**src/rtl/reg_spiller.sv**
```systemverilog
`default_nettype none
// ============================================================================
//  Module      : reg_spiller
//  Description : Spills the whole register stack to memory (save) or refills
//                it from memory (restore). A save reads registers two at a
//                time and writes them to base+0 .. base+N-1. A restore reads
//                base+0 .. base+N-1 and writes each word back into its
//                register.
//  Revision    : 1.0 - initial release
// ----------------------------------------------------------------------------
//  Ports
//    clk, reset_n             clock, synchronous active-low reset
//    save_req, restore_req    operation requests, sampled only in IDLE
//    base_addr                memory address of register 0's slot
//    busy, done               status flag / one-cycle completion pulse
//    rs_num1/2, rs_get_enable register stack read port (data next cycle)
//    rs_out1/2                register stack read data
//    rs_setnum/val/enable     register stack write port
//    mem_addr/wdata           memory request address / write data
//    mem_write, mem_read      memory requests, held until mem_ready
//    mem_rdata, mem_ready     memory read data / accept-complete
// ============================================================================
module reg_spiller #(
  parameter int WORD_SIZE      = 16,
  parameter int NIB_SIZE       = 4,
  parameter int REG_STACK_SIZE = 16   // must be even and equal 2**NIB_SIZE
) (
  input  logic                 clk,
  input  logic                 reset_n,
  input  logic                 save_req,
  input  logic                 restore_req,
  input  logic [WORD_SIZE-1:0] base_addr,
  output logic                 busy,
  output logic                 done,
  output logic [NIB_SIZE-1:0]  rs_num1,
  output logic [NIB_SIZE-1:0]  rs_num2,
  output logic                 rs_get_enable,
  input  logic [WORD_SIZE-1:0] rs_out1,
  input  logic [WORD_SIZE-1:0] rs_out2,
  output logic [NIB_SIZE-1:0]  rs_setnum,
  output logic [WORD_SIZE-1:0] rs_setval,
  output logic                 rs_set_enable,
  output logic [WORD_SIZE-1:0] mem_addr,
  output logic [WORD_SIZE-1:0] mem_wdata,
  output logic                 mem_write,
  output logic                 mem_read,
  input  logic [WORD_SIZE-1:0] mem_rdata,
  input  logic                 mem_ready
);

  typedef enum logic [2:0] {
    IDLE    = 3'd0,
    S_GET   = 3'd1,
    S_LATCH = 3'd2,
    S_W0    = 3'd3,
    S_W1    = 3'd4,
    R_RD    = 3'd5,
    R_SET   = 3'd6,
    DONE    = 3'd7
  } state_t;

  localparam int                  C_PAD       = WORD_SIZE - NIB_SIZE;
  localparam logic [NIB_SIZE-1:0] C_LAST_PAIR = NIB_SIZE'(REG_STACK_SIZE / 2 - 1);
  localparam logic [NIB_SIZE-1:0] C_LAST_REG  = NIB_SIZE'(REG_STACK_SIZE - 1);

  state_t                r_state;
  logic [NIB_SIZE-1:0]   r_idx;     // pair index p during save, register index i during restore
  logic [WORD_SIZE-1:0]  r_base;
  logic [WORD_SIZE-1:0]  r_buf0;
  logic [WORD_SIZE-1:0]  r_buf1;

  logic [NIB_SIZE-1:0]   w_idx_inc;
  logic [NIB_SIZE-1:0]   w_pair_lo;
  logic [NIB_SIZE-1:0]   w_pair_hi;
  logic [NIB_SIZE-1:0]   w_next_lo;
  logic [NIB_SIZE-1:0]   w_next_hi;
  logic [WORD_SIZE-1:0]  w_addr_lo;
  logic [WORD_SIZE-1:0]  w_addr_hi;
  logic [WORD_SIZE-1:0]  w_addr_i;
  logic [WORD_SIZE-1:0]  w_addr_inc;

  // Register numbers of the current and next pair: 2p and 2p+1.
  assign w_idx_inc  = r_idx + NIB_SIZE'(1);
  assign w_pair_lo  = {r_idx[NIB_SIZE-2:0], 1'b0};
  assign w_pair_hi  = {r_idx[NIB_SIZE-2:0], 1'b1};
  assign w_next_lo  = {w_idx_inc[NIB_SIZE-2:0], 1'b0};
  assign w_next_hi  = {w_idx_inc[NIB_SIZE-2:0], 1'b1};

  // Plain WORD_SIZE-bit adds, so slot addresses wrap past the top of memory.
  assign w_addr_lo  = r_base + {{C_PAD{1'b0}}, w_pair_lo};
  assign w_addr_hi  = r_base + {{C_PAD{1'b0}}, w_pair_hi};
  assign w_addr_i   = r_base + {{C_PAD{1'b0}}, r_idx};
  assign w_addr_inc = r_base + {{C_PAD{1'b0}}, w_idx_inc};

  // All outputs are registered: each branch sets the values for the state it
  // moves into. Everything defaults to deasserted/zero, so any state that does
  // not drive a strobe or bus leaves it at 0 and the strobes stay exclusive.
  always_ff @(posedge clk) begin
    if (!reset_n) begin
      r_state       <= IDLE;
      r_idx         <= '0;
      r_base        <= '0;
      r_buf0        <= '0;
      r_buf1        <= '0;
      busy          <= 1'b0;
      done          <= 1'b0;
      rs_num1       <= '0;
      rs_num2       <= '0;
      rs_get_enable <= 1'b0;
      rs_setnum     <= '0;
      rs_setval     <= '0;
      rs_set_enable <= 1'b0;
      mem_addr      <= '0;
      mem_wdata     <= '0;
      mem_write     <= 1'b0;
      mem_read      <= 1'b0;
    end else begin
      busy          <= 1'b1;
      done          <= 1'b0;
      rs_num1       <= '0;
      rs_num2       <= '0;
      rs_get_enable <= 1'b0;
      rs_setnum     <= '0;
      rs_setval     <= '0;
      rs_set_enable <= 1'b0;
      mem_addr      <= '0;
      mem_wdata     <= '0;
      mem_write     <= 1'b0;
      mem_read      <= 1'b0;

      case (r_state)
        IDLE: begin
          busy <= save_req | restore_req;
          if (save_req) begin
            r_state       <= S_GET;
            r_base        <= base_addr;
            r_idx         <= '0;
            rs_get_enable <= 1'b1;
            rs_num1       <= '0;
            rs_num2       <= NIB_SIZE'(1);
          end else if (restore_req) begin
            r_state  <= R_RD;
            r_base   <= base_addr;
            r_idx    <= '0;
            mem_read <= 1'b1;
            mem_addr <= base_addr;
          end
        end

        // Register stack data appears during S_LATCH.
        S_GET: r_state <= S_LATCH;

        S_LATCH: begin
          r_buf0    <= rs_out1;
          r_buf1    <= rs_out2;
          r_state   <= S_W0;
          mem_write <= 1'b1;
          mem_addr  <= w_addr_lo;
          mem_wdata <= rs_out1;
        end

        S_W0: begin
          mem_write <= 1'b1;
          if (mem_ready) begin
            r_state   <= S_W1;
            mem_addr  <= w_addr_hi;
            mem_wdata <= r_buf1;
          end else begin
            mem_addr  <= w_addr_lo;
            mem_wdata <= r_buf0;
          end
        end

        S_W1: begin
          if (mem_ready) begin
            if (r_idx == C_LAST_PAIR) begin
              r_state <= DONE;
              done    <= 1'b1;
              busy    <= 1'b0;
            end else begin
              r_idx         <= w_idx_inc;
              r_state       <= S_GET;
              rs_get_enable <= 1'b1;
              rs_num1       <= w_next_lo;
              rs_num2       <= w_next_hi;
            end
          end else begin
            mem_write <= 1'b1;
            mem_addr  <= w_addr_hi;
            mem_wdata <= r_buf1;
          end
        end

        R_RD: begin
          if (mem_ready) begin
            r_state       <= R_SET;
            rs_set_enable <= 1'b1;
            rs_setnum     <= r_idx;
            rs_setval     <= mem_rdata;
          end else begin
            mem_read <= 1'b1;
            mem_addr <= w_addr_i;
          end
        end

        R_SET: begin
          if (r_idx == C_LAST_REG) begin
            r_state <= DONE;
            done    <= 1'b1;
            busy    <= 1'b0;
          end else begin
            r_idx    <= w_idx_inc;
            r_state  <= R_RD;
            mem_read <= 1'b1;
            mem_addr <= w_addr_inc;
          end
        end

        DONE: begin
          r_state <= IDLE;
          busy    <= 1'b0;
        end

        default: begin
          r_state <= IDLE;
          busy    <= 1'b0;
        end
      endcase
    end
  end

endmodule
`default_nettype wire

```
**config.mk**
```make
export PLATFORM = asap7
export DESIGN_NAME = reg_spiller
export DESIGN_NICKNAME = d
export VERILOG_FILES = /design/src/rtl/reg_spiller.sv
export SDC_FILE = /design/constraint.sdc
export NUM_CORES = 1
export LEC_CHECK = 0
export ABC_AREA = 1
export BUFFER_PORTS_ARGS = -buffer_cell BUFx2_ASAP7_75t_R
export CORE_MARGIN = 1
export CORE_UTILIZATION = 50
export CORNER = TC
export CTS_CLUSTER_SIZE = 28
export DETAILED_ROUTE_END_ITERATION = 12
export MAX_ROUTING_LAYER = M5
export PLACE_DENSITY = 0.76
export SLEW_MARGIN = 0
export SYNTH_ARGS = -nofsm -noshare
export SYNTH_HDL_FRONTEND = slang
export SYNTH_SLANG_ARGS = --single-unit
export TNS_END_PERCENT = 1
```
**constraint.sdc**
```tcl
# times in ps, capacitances in fF
create_clock -name clk -period 330 [get_ports clk]
set_clock_uncertainty 5 [all_clocks]
set_input_delay 99 -clock clk [delete_from_list [all_inputs] [get_ports clk]]
set_output_delay 99 -clock clk [all_outputs]
set_load 5 [all_outputs]
```
==> results summary, run 1 <==
The DRC marker count from the first detailed-route iteration came out at 107. The initial utilization of the core area, before any placement, comes to 0.508. After filler insertion, the fill cell instance count of the layout stands at between 1k and 1.5k. The finished layout holds around 1.2k standard cells, fillers aside. In the final design database the tool counted around 1.1k nets. The worst setup path is of the reg2reg kind. The post-synthesis instance area is 101 sq um. The number of global-route vias before repair is around 7.4k. Counting every instance in the synthesized netlist gives 845. For the pin with the worst max-slew slack, the measured transition is 95.1 ps. In the post-route analysis, the smallest setup slack over all paths is -44.2 ps. The last weighted congestion value of the routability-driven placer came out at a little over 0.7. Summed over all layers, the routed wires come to 2.20 mm. The number of different library cells used by synthesis comes to 37. After clock tree synthesis, the clock-pin slew on the worst setup and hold paths is about 17 ps. The number of iterations in the first detailed-routing pass came out at 2.

Row generation in the floorplan step produced 52 rows. The minimum clock period is 374 ps. The top-area cell type share of the netlist area came out at 0.344.

The net count after synthesis came out at 918. The count of antenna diodes in the layout came out at 0. In this run the mean area of a mapped cell was between 0.1 and 0.15 sq um. Using the TritonRoute via totals, the vias-per-cell ratio works out to 6.58. Setup repair after global routing could not meet its margin everywhere. The power density over cell area is 16100 mW/mm^2. Counting flops with an async set or reset pin after synthesis yields a share of 0.

In the final layout, the multi-input gates occupy about 55 sq um. The storage element area is 34.7 sq um. The most frequent cell after synthesis is INVx1_ASAP7_75t_R.

The number of hold buffers added after CTS was 0. Setup violations remaining at the end of the flow were counted as 13. The die outline height is around 16 um.

Cell internal power was estimated by the tool at 1.22 mW. Summing over every cut layer, the via total after detailed routing is about 7.6k. The leading area contributor after synthesis is DFFHQNx1_ASAP7_75t_R. The number of buffers on the longest clock path is 2. For this design the total switching power over the nets is 794 uW.

The leakage dissipation came out at 121 nW. After synthesis, the cell types taking the most area are DFFHQNx1_ASAP7_75t_R, AOI21x1_ASAP7_75t_R, NAND2x1_ASAP7_75t_R. Data on the critical path arrives at its endpoint at 437 ps. The floorplan die area is 262 sq um.

The clock net in this run drives a total of 119 sinks. Of the total power, the clock network draws 0.243. The total grt overflow is 0.

The synthesis-to-finish area growth is 24.2%. TritonCTS built the clock tree. The share of synthesized area occupied by flip-flops and latches is 0.344. In the synthesized netlist the dominant register cell turns out to be DFFHQNx1_ASAP7_75t_R. The global-route usage over all layers is 0.135. The worst setup path is captured at a flop. The number of instances in the placed design came out at between 1k and 1.5k. The number of clock buffers added by TritonCTS is 17. The insertion delay to the later sink of the worst-skew pair is 83 ps. The type of the worst min-delay path is in2reg. The final reports fail on setup timing.

The largest driver fanout on the critical path is 4. Of the total power, combinational logic draws 0.453. The number of failing hold endpoints at the final stage was 0.

The total count of max-transition violations in the final report is 0. The switching share of power came out at 0.394. The worst setup path is launched from a flop. The fmax is between 2000 and 3000 MHz. Of the total power, registers draw 0.304.

The final period utilization came out at 1.13. The half-perimeter wire length of the detailed placement result came out at roughly 1.7 mm. The die extent in x came out at 16.2 um. The residual DRC count came out at 0.

The number of H-tree levels is 4. The tree is rooted in a BUFx4_ASAP7_75t_R. Once placement finished, the instance area stood at 118 sq um. In this run the tightest slew margin relative to its limit is 0.703. The final instance area came out at 125 sq um. The number of maximum-capacitance constraint violations is 0. The worst voltage drop across the vdd grid came out at between 6000 and 7000 uV. The number of top-level pins is 135.

The share of post-route cells with drive strength above 1 came out at 0.397. The synthesized flop and latch total is 119. The total of buffers placed on input and output ports came out at 133. Sorting the synthesized cells by how often they occur yields INVx1_ASAP7_75t_R, DFFHQNx1_ASAP7_75t_R, NAND2x1_ASAP7_75t_R, AOI21x1_ASAP7_75t_R, OA21x2_ASAP7_75t_R. For this run, the number of Yosys warnings is 1. The most critical setup path has its startpoint at r_idx[1]$_SDFFE_PN0P_. The first global-routing pass estimated 3.47 mm of wire.

The antenna violation net count after detailed routing is 0. The flow ran to the end, but the final reports show violations. The area inside the core boundary is 199 sq um. The share of the core filled with cells in the final layout is 0.630. The worst hold path begins at mem_rdata[15]. The worst endpoint required time is 392 ps. Dividing the detail-routed wire length by the instance count gives 1.89 um. Entering global routing, the biggest net connects 43 pins.

The launching point of the worst reg2reg path is r_idx[1]$_SDFFE_PN0P_.
-- registers in the layout, indices dropped and copies added, names as in the netlist --
register	count
busy	1
done	1
mem_addr	16
mem_read	1
mem_wdata	16
mem_write	1
r_base	16
r_buf0	16
r_buf1	16
r_idx	4
r_state	3
rs_num1	3
rs_num2	4
rs_set_enable	1
rs_setnum	4
rs_setval	16
-- layout make-up --
cell class	count	share of cell area
multi-input combinational	526	0.443
sequential	119	0.277
timing repair buffer	225	0.145
inverter	154	0.0558
clock buffer	19	0.0302
tap	104	0.0242
clock inverter	13	0.0239
tie	1	0.000349
-- stage by stage --
stage	setup TNS [ps]	setup WS [ps]	hold slack, ps	total power [mW]
final	-383	-44.2	29.6	2.01
after global routing	-567	-62.6	22.5	2.08
after CTS	-427	-47.9	27.0	2.02
after detailed placement	-481	-49.5	60.5	1.53
after global placement	-459	-47.0	60.1	1.52
after floorplan	-402	-42.1	58.8	1.34
-- cells in the final DEF, fill, tap and decap left out, types with 8 or more instances in the layout --
cell                  count
NAND3x1_ASAP7_75t_R       9
AND2x2_ASAP7_75t_R       35
NOR2x1_ASAP7_75t_R       57
BUFx6f_ASAP7_75t_R        8
INVx1_ASAP7_75t_R       141
AOI21x1_ASAP7_75t_R      82
BUFx10_ASAP7_75t_R       18
OA21x2_ASAP7_75t_R       68
OAI21x1_ASAP7_75t_R      29
DFFHQNx1_ASAP7_75t_R    119
NAND2x1_ASAP7_75t_R      81
BUFx2_ASAP7_75t_R       133
AND3x1_ASAP7_75t_R       25
OA211x2_ASAP7_75t_R      18
BUFx3_ASAP7_75t_R        84
INVx2_ASAP7_75t_R        10
NOR3x1_ASAP7_75t_R       13
AO21x1_ASAP7_75t_R       38
OR3x1_ASAP7_75t_R        27
-- worst max-delay path: stages (launching register included) --
cell and delay [ps]:
DFFHQNx1_ASAP7_75t_R 66, XOR2x2_ASAP7_75t_R 42, AND3x1_ASAP7_75t_R 29, AOI21x1_ASAP7_75t_R 14
FAx1_ASAP7_75t_R 33, INVx1_ASAP7_75t_R 30, FAx1_ASAP7_75t_R 40, NAND2x1_ASAP7_75t_R 20
NOR2x1_ASAP7_75t_R 17, NOR2x1_ASAP7_75t_R 15, OAI21x1_ASAP7_75t_R 17, NOR3x1_ASAP7_75t_R 15
AOI21x1_ASAP7_75t_R 14
-- power groups by stage --
stage | logic (mW) | registers [mW] | clock network (mW)
finish | 0.912 | 0.613 | 0.489
floorplan | 0.720 | 0.618 | 0
global placement | 0.897 | 0.628 | 0
detailed placement | 0.902 | 0.628 | 0
global route | 0.952 | 0.617 | 0.510
CTS | 0.911 | 0.613 | 0.494
-- cell families (layout without fill, tap and decap cells) --
family                     after synthesis  after routing  synth area share
buffers and inverters                  199            411             0.107
adders and majority gates                4              4           0.00810
and+or+nand+nor                        264            264             0.253
other                                    1              1          0.000434
AOI/OAI and AO/OA                      244            244             0.265
xor gates and xnor gates                14             14            0.0224
DFF                                    119            119             0.344
-- what timing repair did --
action / CTS / global route
resized for setup: 1 / 6
hold endpoints to repair: 0 / 0
pin swaps: 7 / 14
setup buffers: 1 / 0
endpoints found under the setup margin: 13 / 16
-- routing by layer --
layer	track usage	share of wire	routed length [um]	vias up
M1	-	-	-	3087
M2	0.221	0.37	820	4061
M3	0.210	0.49	1070	404
M4	0.0338	0.091	200	87
M5	0.0397	0.048	105	0
M6	-	0	0	0
M7	-	0	0	-
-- worst paths after layout --
kind / to / slack, ps / cells past startpoint
worst max-delay path: mem_addr[12]$_SDFF_PN0_ / -44 / 12
worst min-delay path: rs_setval[15]$_SDFF_PN0_ / 30 / 2
worst max register to register: mem_addr[12]$_SDFF_PN0_ / -44 / 12
worst min register to register: mem_wdata[3]$_SDFF_PN0_ / 60 / 3
(Power assumes the default switching activity.)
==> inputs of run 2 (changes only) <==
--- a/config.mk
+++ b/config.mk
@@ -8,12 +8,12 @@
 export ABC_AREA = 1
 export BUFFER_PORTS_ARGS = -buffer_cell BUFx2_ASAP7_75t_R
 export CORE_MARGIN = 1
-export CORE_UTILIZATION = 50
+export CORE_UTILIZATION = 45
 export CORNER = TC
 export CTS_CLUSTER_SIZE = 28
 export DETAILED_ROUTE_END_ITERATION = 12
 export MAX_ROUTING_LAYER = M5
-export PLACE_DENSITY = 0.76
+export PLACE_DENSITY = 0.7
 export SLEW_MARGIN = 0
 export SYNTH_ARGS = -nofsm -noshare
 export SYNTH_HDL_FRONTEND = slang
==> results summary, run 2 (synthesized netlist as in run 1, its figures left out) <==
The total grt overflow came out at 0. The capture point of the worst reg-to-reg path is mem_addr[12]$_SDFF_PN0_. The number of buffers inserted by post-CTS setup repair came out at 0. The antenna violation net count after detailed routing is 0. The number of failing hold endpoints at the final stage came to 0. Compared with the post-synthesis result, the final layout area differs by 23.2%. The largest driver fanout on the critical path is 3. The count of antenna diodes in the layout is 0.

The number of instances in the placed design came out at 1124. The internal reg-to-reg setup slack came out at -49 ps. The final period utilization came out at 1.15. At the end of routability-driven placement, the weighted congestion stood at 0.704. TritonCTS built the clock tree.

The actual transition at the worst max-transition pin came out at 93.9 ps. The initial standard-cell utilization of the core is 0.456. The routed design uses 180 um of M4 wire. For hold timing, the worst endpoint is rs_setval[1]$_SDFF_PN0_. The length of routed M3 wiring is 1.10 mm. The post-detailed-routing wire length came out at ~2.2 mm. For this design the top-level I/O count stands at 135. The region available for standard cell placement spans between 200 and 250 sq um. The power density over cell area came out at 16300 mW/mm^2. The clock-pin slew on the worst setup and hold paths came out at about 16 ps. Along the worst hold path, the cell count comes to 2.

The mean routed wirelength per cell came out at 1.91 um. The insertion delay to the later sink of the worst-skew pair is 86 ps. The number of maximum-capacitance constraint violations came out at 0. The completed layout was analyzed and its total power is between 2 and 2.5 mW. The routed length on M2 is a little over 800 um. The worst voltage drop across the vdd grid came out at 5890 uV.

The floorplan die area is 288 sq um. The net total in the final layout came out at approximately 1.1k. Setup repair after global routing could not meet its margin everywhere.

The worst hold path begins at mem_rdata[1]. The filler cells instantiated in the layout total roughly 1.2k. The critical path class is reg2reg.

The slowest stage of the critical path belongs to the cell DFFHQNx1_ASAP7_75t_R. The number of H-tree levels came out at 4. The flow ran to the end, but the final reports show violations. The total count of max-transition violations in the final report came to 0.

The routed design could run at a clock period as short as around 380 ps. The launching point of the worst reg2reg path is r_idx[1]$_SDFFE_PN0P_. Measured against its own limit, the worst slew margin works out to 0.706. The via density per instance came out at 6.44. In the layout the commonest cells are INVx1_ASAP7_75t_R, BUFx2_ASAP7_75t_R, DFFHQNx1_ASAP7_75t_R. The library cell used most frequently in the layout, excluding fill and tap cells, is INVx1_ASAP7_75t_R. The number of buffers on the longest clock path came out at 2.

The final setup violation count came out at 13. STA puts the critical path data arrival time at 439 ps. The die outline height is 17.0 um. For this block, the initial DRC count from the detailed router was 114.

The half-perimeter wire length of the detailed placement result came out at 1.72 mm. The area of the multi-input gates came out at 55.4 sq um. In the post-route analysis, the smallest setup slack over all paths is -48.7 ps. The total of buffers placed on input and output ports is 133. In the routed design, unresolved DRC markers number 0. In this run the worst setup path begins at r_idx[1]$_SDFFE_PN0P_. The top routing layer in use is M5. The root buffer cell is BUFx4_ASAP7_75t_R. In this run the worst hold path is classified as in2reg. The path depth of the worst reg2reg path came out at 13.

The fmax is 2640 MHz. The count of non-filler cells in the finished layout is ~1.2k. Entering global routing, the biggest net connects 43 pins. Data on the critical path is required at its endpoint by about 390 ps. The total clock buffers created by CTS is 17. The number of global-route vias before repair is 7293.

The critical path goes through BUFx3 -> BUFx6f -> XOR2x2 -> AOI21x1 -> FAx1 -> INVx1 -> FAx1 -> NAND2x1 -> NOR2x1 -> AO21x1 -> OAI21x1 -> NOR3x1 -> AOI21x1. The number of rows in the core area came out at 55. The leakage dissipation came out at 119 nW. The worst setup path is captured at a flop. The final reports fail on setup timing. The share of the core filled with cells in the final layout is 0.561. The pre-CTS setup slack is -43.0 ps. The worst setup path is launched from a flop. The first global-routing pass estimated 3.52 mm of wire.

On the worst path, the slowest cell contributes a delay of 59 ps. The via count came out at between 7k and 8k. The clock net sink count is between 100 and 150.

The share of post-route cells with drive strength above 1 is 0.387. In the global route stage, overall resource usage came out at 0.126. The storage element area is 34.7 sq um. The first TritonRoute pass finished after 4 iterations. The die is 17.0 um wide.
## run 2: how the worst max path moves through the flow
| stage | to | slack, ps | cells past startpoint |
|---|---|---|---|
| final | mem_addr[12]$_SDFF_PN0_ | -49 | 13 |
| after global routing | mem_addr[12]$_SDFF_PN0_ | -64 | 13 |
| after CTS | mem_addr[12]$_SDFF_PN0_ | -46 | 13 |
| after detailed placement | mem_addr[12]$_SDFF_PN0_ | -43 | 13 |
| after global placement | mem_addr[15]$_SDFF_PN0_ | -38 | 13 |
| after floorplan | mem_addr[9]$_SDFF_PN0_ | -42 | 12 |
## run 2: worst max-delay path: cells and delay by family, from the launching register on
kind,cells,cell delay (ps)
AO/OA/AOI/OAI,4,69
XOR/XNOR,1,28
adder cells (fa/ha/maj),2,60
buffers and inverters,3,75
flip-flops,1,59
AND/OR/NAND/NOR,3,62
## run 2: timing repair
action / CTS / global route
hold buffers: 0 / 0
pin swaps: 13 / 0
endpoints found under the setup margin: 13 / 17
cloned: 0 / 0
resized for setup: 2 / 2
## run 2: cell type report
cell class,count,area share
Tie cell,1,0.000352
Tap cell,110,0.0258
Sequential cell,119,0.279
Clock buffer,19,0.0323
Clock inverter,13,0.0219
Multi-Input combinational cell,526,0.446
Inverter,154,0.0560
Timing Repair Buffer,214,0.139
## run 2: report_power, final
part / total, mW / internal (mW) / switching, mW
registers: 0.610 / 0.560 / 0.0497
logic: 0.914 / 0.397 / 0.517
clock network: 0.504 / 0.282 / 0.222
total: 2.03 / 1.24 / 0.789
## run 2: through the flow
step	area (sq um)	hold slack, ps	TNS, ps
finish	124	27.4	-487
global route	124	20.6	-644
CTS	124	25.6	-435
detailed placement	117	60.9	-447
global placement	117	60.0	-384
floorplan	101	58.8	-402
## run 2: routing by layer
metal | global-route usage | vias to the layer above
M7 | - | -
M3 | 0.196 | 375
M5 | 0.0333 | 0
M6 | - | 0
M1 | - | 3066
M2 | 0.214 | 3905
M4 | 0.0279 | 100
==> inputs of run 3 (changes only) <==
--- a/config.mk
+++ b/config.mk
@@ -7,6 +7,7 @@
 export LEC_CHECK = 0
 export ABC_AREA = 1
 export BUFFER_PORTS_ARGS = -buffer_cell BUFx2_ASAP7_75t_R
+export CORE_ASPECT_RATIO = 2
 export CORE_MARGIN = 1
 export CORE_UTILIZATION = 45
 export CORNER = TC
==> results summary, run 3 (synthesized netlist as in run 1, its figures left out) <==
The share of post-route cells with drive strength above 1 came out at 0.393. TritonCTS built the clock tree. The number of failing hold endpoints at the final stage is 0. Relative to the synthesized area, the layout overhead comes to 25.3%. The last weighted congestion value of the routability-driven placer is between 0.6 and 0.7. The clock-pin slew on the worst setup and hold paths is approximately 16 ps. The H-tree was split into 4 levels.

In this run the most critical hold path is launched from mem_rdata[2]. The net total in the final layout came out at 1119. The total of buffers placed on input and output ports is ~130. The launching point of the worst reg2reg path is r_idx[1]$_SDFFE_PN0P_. The actual transition at the worst max-transition pin came out at 108 ps. The power density over cell area is 16400 mW/mm^2. The worst setup path is of the reg2reg kind.

The length of routed M3 wiring is around 1.1 mm. Leaving out fill and tap cells, the most frequent cells in the layout are INVx1_ASAP7_75t_R, BUFx2_ASAP7_75t_R, DFFHQNx1_ASAP7_75t_R. The via count came out at 7760. The signal arrival time at the worst endpoint came out at 436 ps. On the critical path, the stage with the largest delay is an instance of DFFHQNx1_ASAP7_75t_R. The residual DRC count came out at 0. Measured along the x axis, the die boundary spans 12.6 um.

The total clock buffers created by CTS is 17. The tool flagged a number of max-cap violations equal to 0. The count of antenna diodes in the layout came out at 0.

For this run, the detailed router's first-pass iteration total came to 3. CTS saw ~120 sinks. The fmax came out at 2670 MHz.

The routed design uses roughly 210 um of M4 wire. The total grt overflow is 0. The minimum clock period is 374 ps. The final setup violation count came out at 13. The worst hold path terminates at rs_setval[2]$_SDFF_PN0_. The area of the multi-input gates came out at 55.3 sq um. The die outline height came out at 23.2 um. The final instance area came out at roughly 130 sq um. The internal reg-to-reg setup slack is -44 ps. The timing startpoint of the critical path is r_idx[1]$_SDFFE_PN0P_. In the routed layout, each cell is associated on average with a via count of 6.39. The post-detailed-routing wire length is approximately 2.3 mm. Leaving out fill and tap cells, the most frequent cell in the layout is INVx1_ASAP7_75t_R. The overall power consumption is 2.07 mW. The worst setup path is captured at a flop.

At the placement stage, the worst setup path has a slack of -54.2 ps. The final setup slack of the worst path is -44.1 ps. The number of buffers inserted for hold repair after clock tree synthesis is 0. STA puts the critical path data required time at 392 ps.

The worst voltage drop across the vdd grid is 7180 uV. The number of buffers on the longest clock path came out at 2. The total count of max-transition violations in the final report came to 0.

The flow ran to the end, but the final reports show violations. Setup repair after global routing could not meet its margin everywhere. The worst hold path belongs to the class in2reg. The floorplan step defined a die boundary enclosing 292 sq um. Clock latency on the worst-skew pair, taken at its later pin, is between 80 and 90 ps.

The count of nets left with antenna violations once routing finished came out at 0. Counting instances, the worst hold path has a depth of 2. The number of top-level pins came out at 135. The capture point of the worst reg-to-reg path is mem_addr[12]$_SDFF_PN0_. The first-pass GRT wire length is 3.70 mm.

The checks that failed: setup timing. The number of filler instances in the final layout is roughly 1.2k. The area inside the core boundary came out at 222 sq um.

The storage element area came out at 34.7 sq um. The number of global-route vias before repair came to ~7.5k. The top cell family by delay on the critical path is compound AO/OA/AOI/OAI gates. Clock tree synthesis selected as its root buffer the cell BUFx4_ASAP7_75t_R. STA classifies the critical path startpoint as a flop. For this run, the total global-route usage over all layers was measured as 0.128. The number of buffers and inverters on the critical path is 2. Of the available clock period, the critical path in the final layout requires 1.13. The path depth of the worst reg2reg path came out at 12. The mean routed wirelength per cell is around 1.9 um. The signal on the critical path passes through BUFx3 -> XOR2x2 -> AOI21x1 -> FAx1 -> INVx1 -> FAx1 -> NAND2x1 -> NOR2x1 -> AO21x1 -> OAI21x1 -> NOR3x1 -> AOI21x1.

Headroom to the max-slew limit came out at 0.663. In this run the cell area measured after placement is 120 sq um. The initial standard-cell utilization of the core is 0.455.

The longest individual stage delay on the worst path came out at 61 ps. The DRC marker count from the first detailed-route iteration came out at 90. Entering global routing, the biggest net connects 32 pins.

The number of rows in the core area came out at around 80. The largest driver fanout on the critical path is 7. The detailed router put a total of 885 um of wire on M2. The half-perimeter wire length of the detailed placement result came out at 1.77 mm.

The share of the core filled with cells in the final layout came out at 0.570. Summed over all cells, the static leakage comes to 122 nW.
-- run 3: repair_timing --
action / CTS / global route
gates resized for setup: 1 / 1
pin swaps: 2 / 0
setup endpoints to repair: 13 / 17
setup buffers: 1 / 0
-- run 3: final cells by class --
type / count / area share
clock buffer: 23 / 0.0394
clock inverter: 8 / 0.0114
inverter: 154 / 0.0551
multi-input combinational: 526 / 0.438
sequential: 119 / 0.275
tap: 156 / 0.0360
tie: 1 / 0.000346
timing repair buffer: 227 / 0.145
-- run 3: worst max path at each step --
stage,to,slack (ps),cells past startpoint
detailed placement,mem_addr[15]$_SDFF_PN0_,-54,12
global placement,mem_addr[12]$_SDFF_PN0_,-49,12
global route,mem_addr[12]$_SDFF_PN0_,-61,12
finish,mem_addr[12]$_SDFF_PN0_,-44,12
floorplan,mem_addr[9]$_SDFF_PN0_,-42,12
CTS,mem_addr[12]$_SDFF_PN0_,-44,12
-- run 3: layer usage --
layer,GRT usage,share of wire
M6,-,0
M5,0.0301,0.031
M7,-,0
M3,0.204,0.50
M4,0.0280,0.089
M2,0.217,0.38
-- run 3: metrics by stage --
| stage | hold slack [ps] | instances | TNS, ps |
|---|---|---|---|
| 6_report | 28.6 | 1214 | -429 |
| 5_1_grt | 22.5 | 1214 | -657 |
| 4_1_cts | 24.6 | 1214 | -436 |
| 3_5_place_dp | 61.1 | 1182 | -577 |
| 3_3_place_gp | 59.9 | 1182 | -510 |
| 2_1_floorplan | 58.8 | 845 | -402 |
-- run 3: power by group --
part | internal, mW | total, mW | switching (mW)
Combinational | 0.401 | 0.927 | 0.526
Clock | 0.330 | 0.530 | 0.200
Sequential | 0.561 | 0.611 | 0.0497
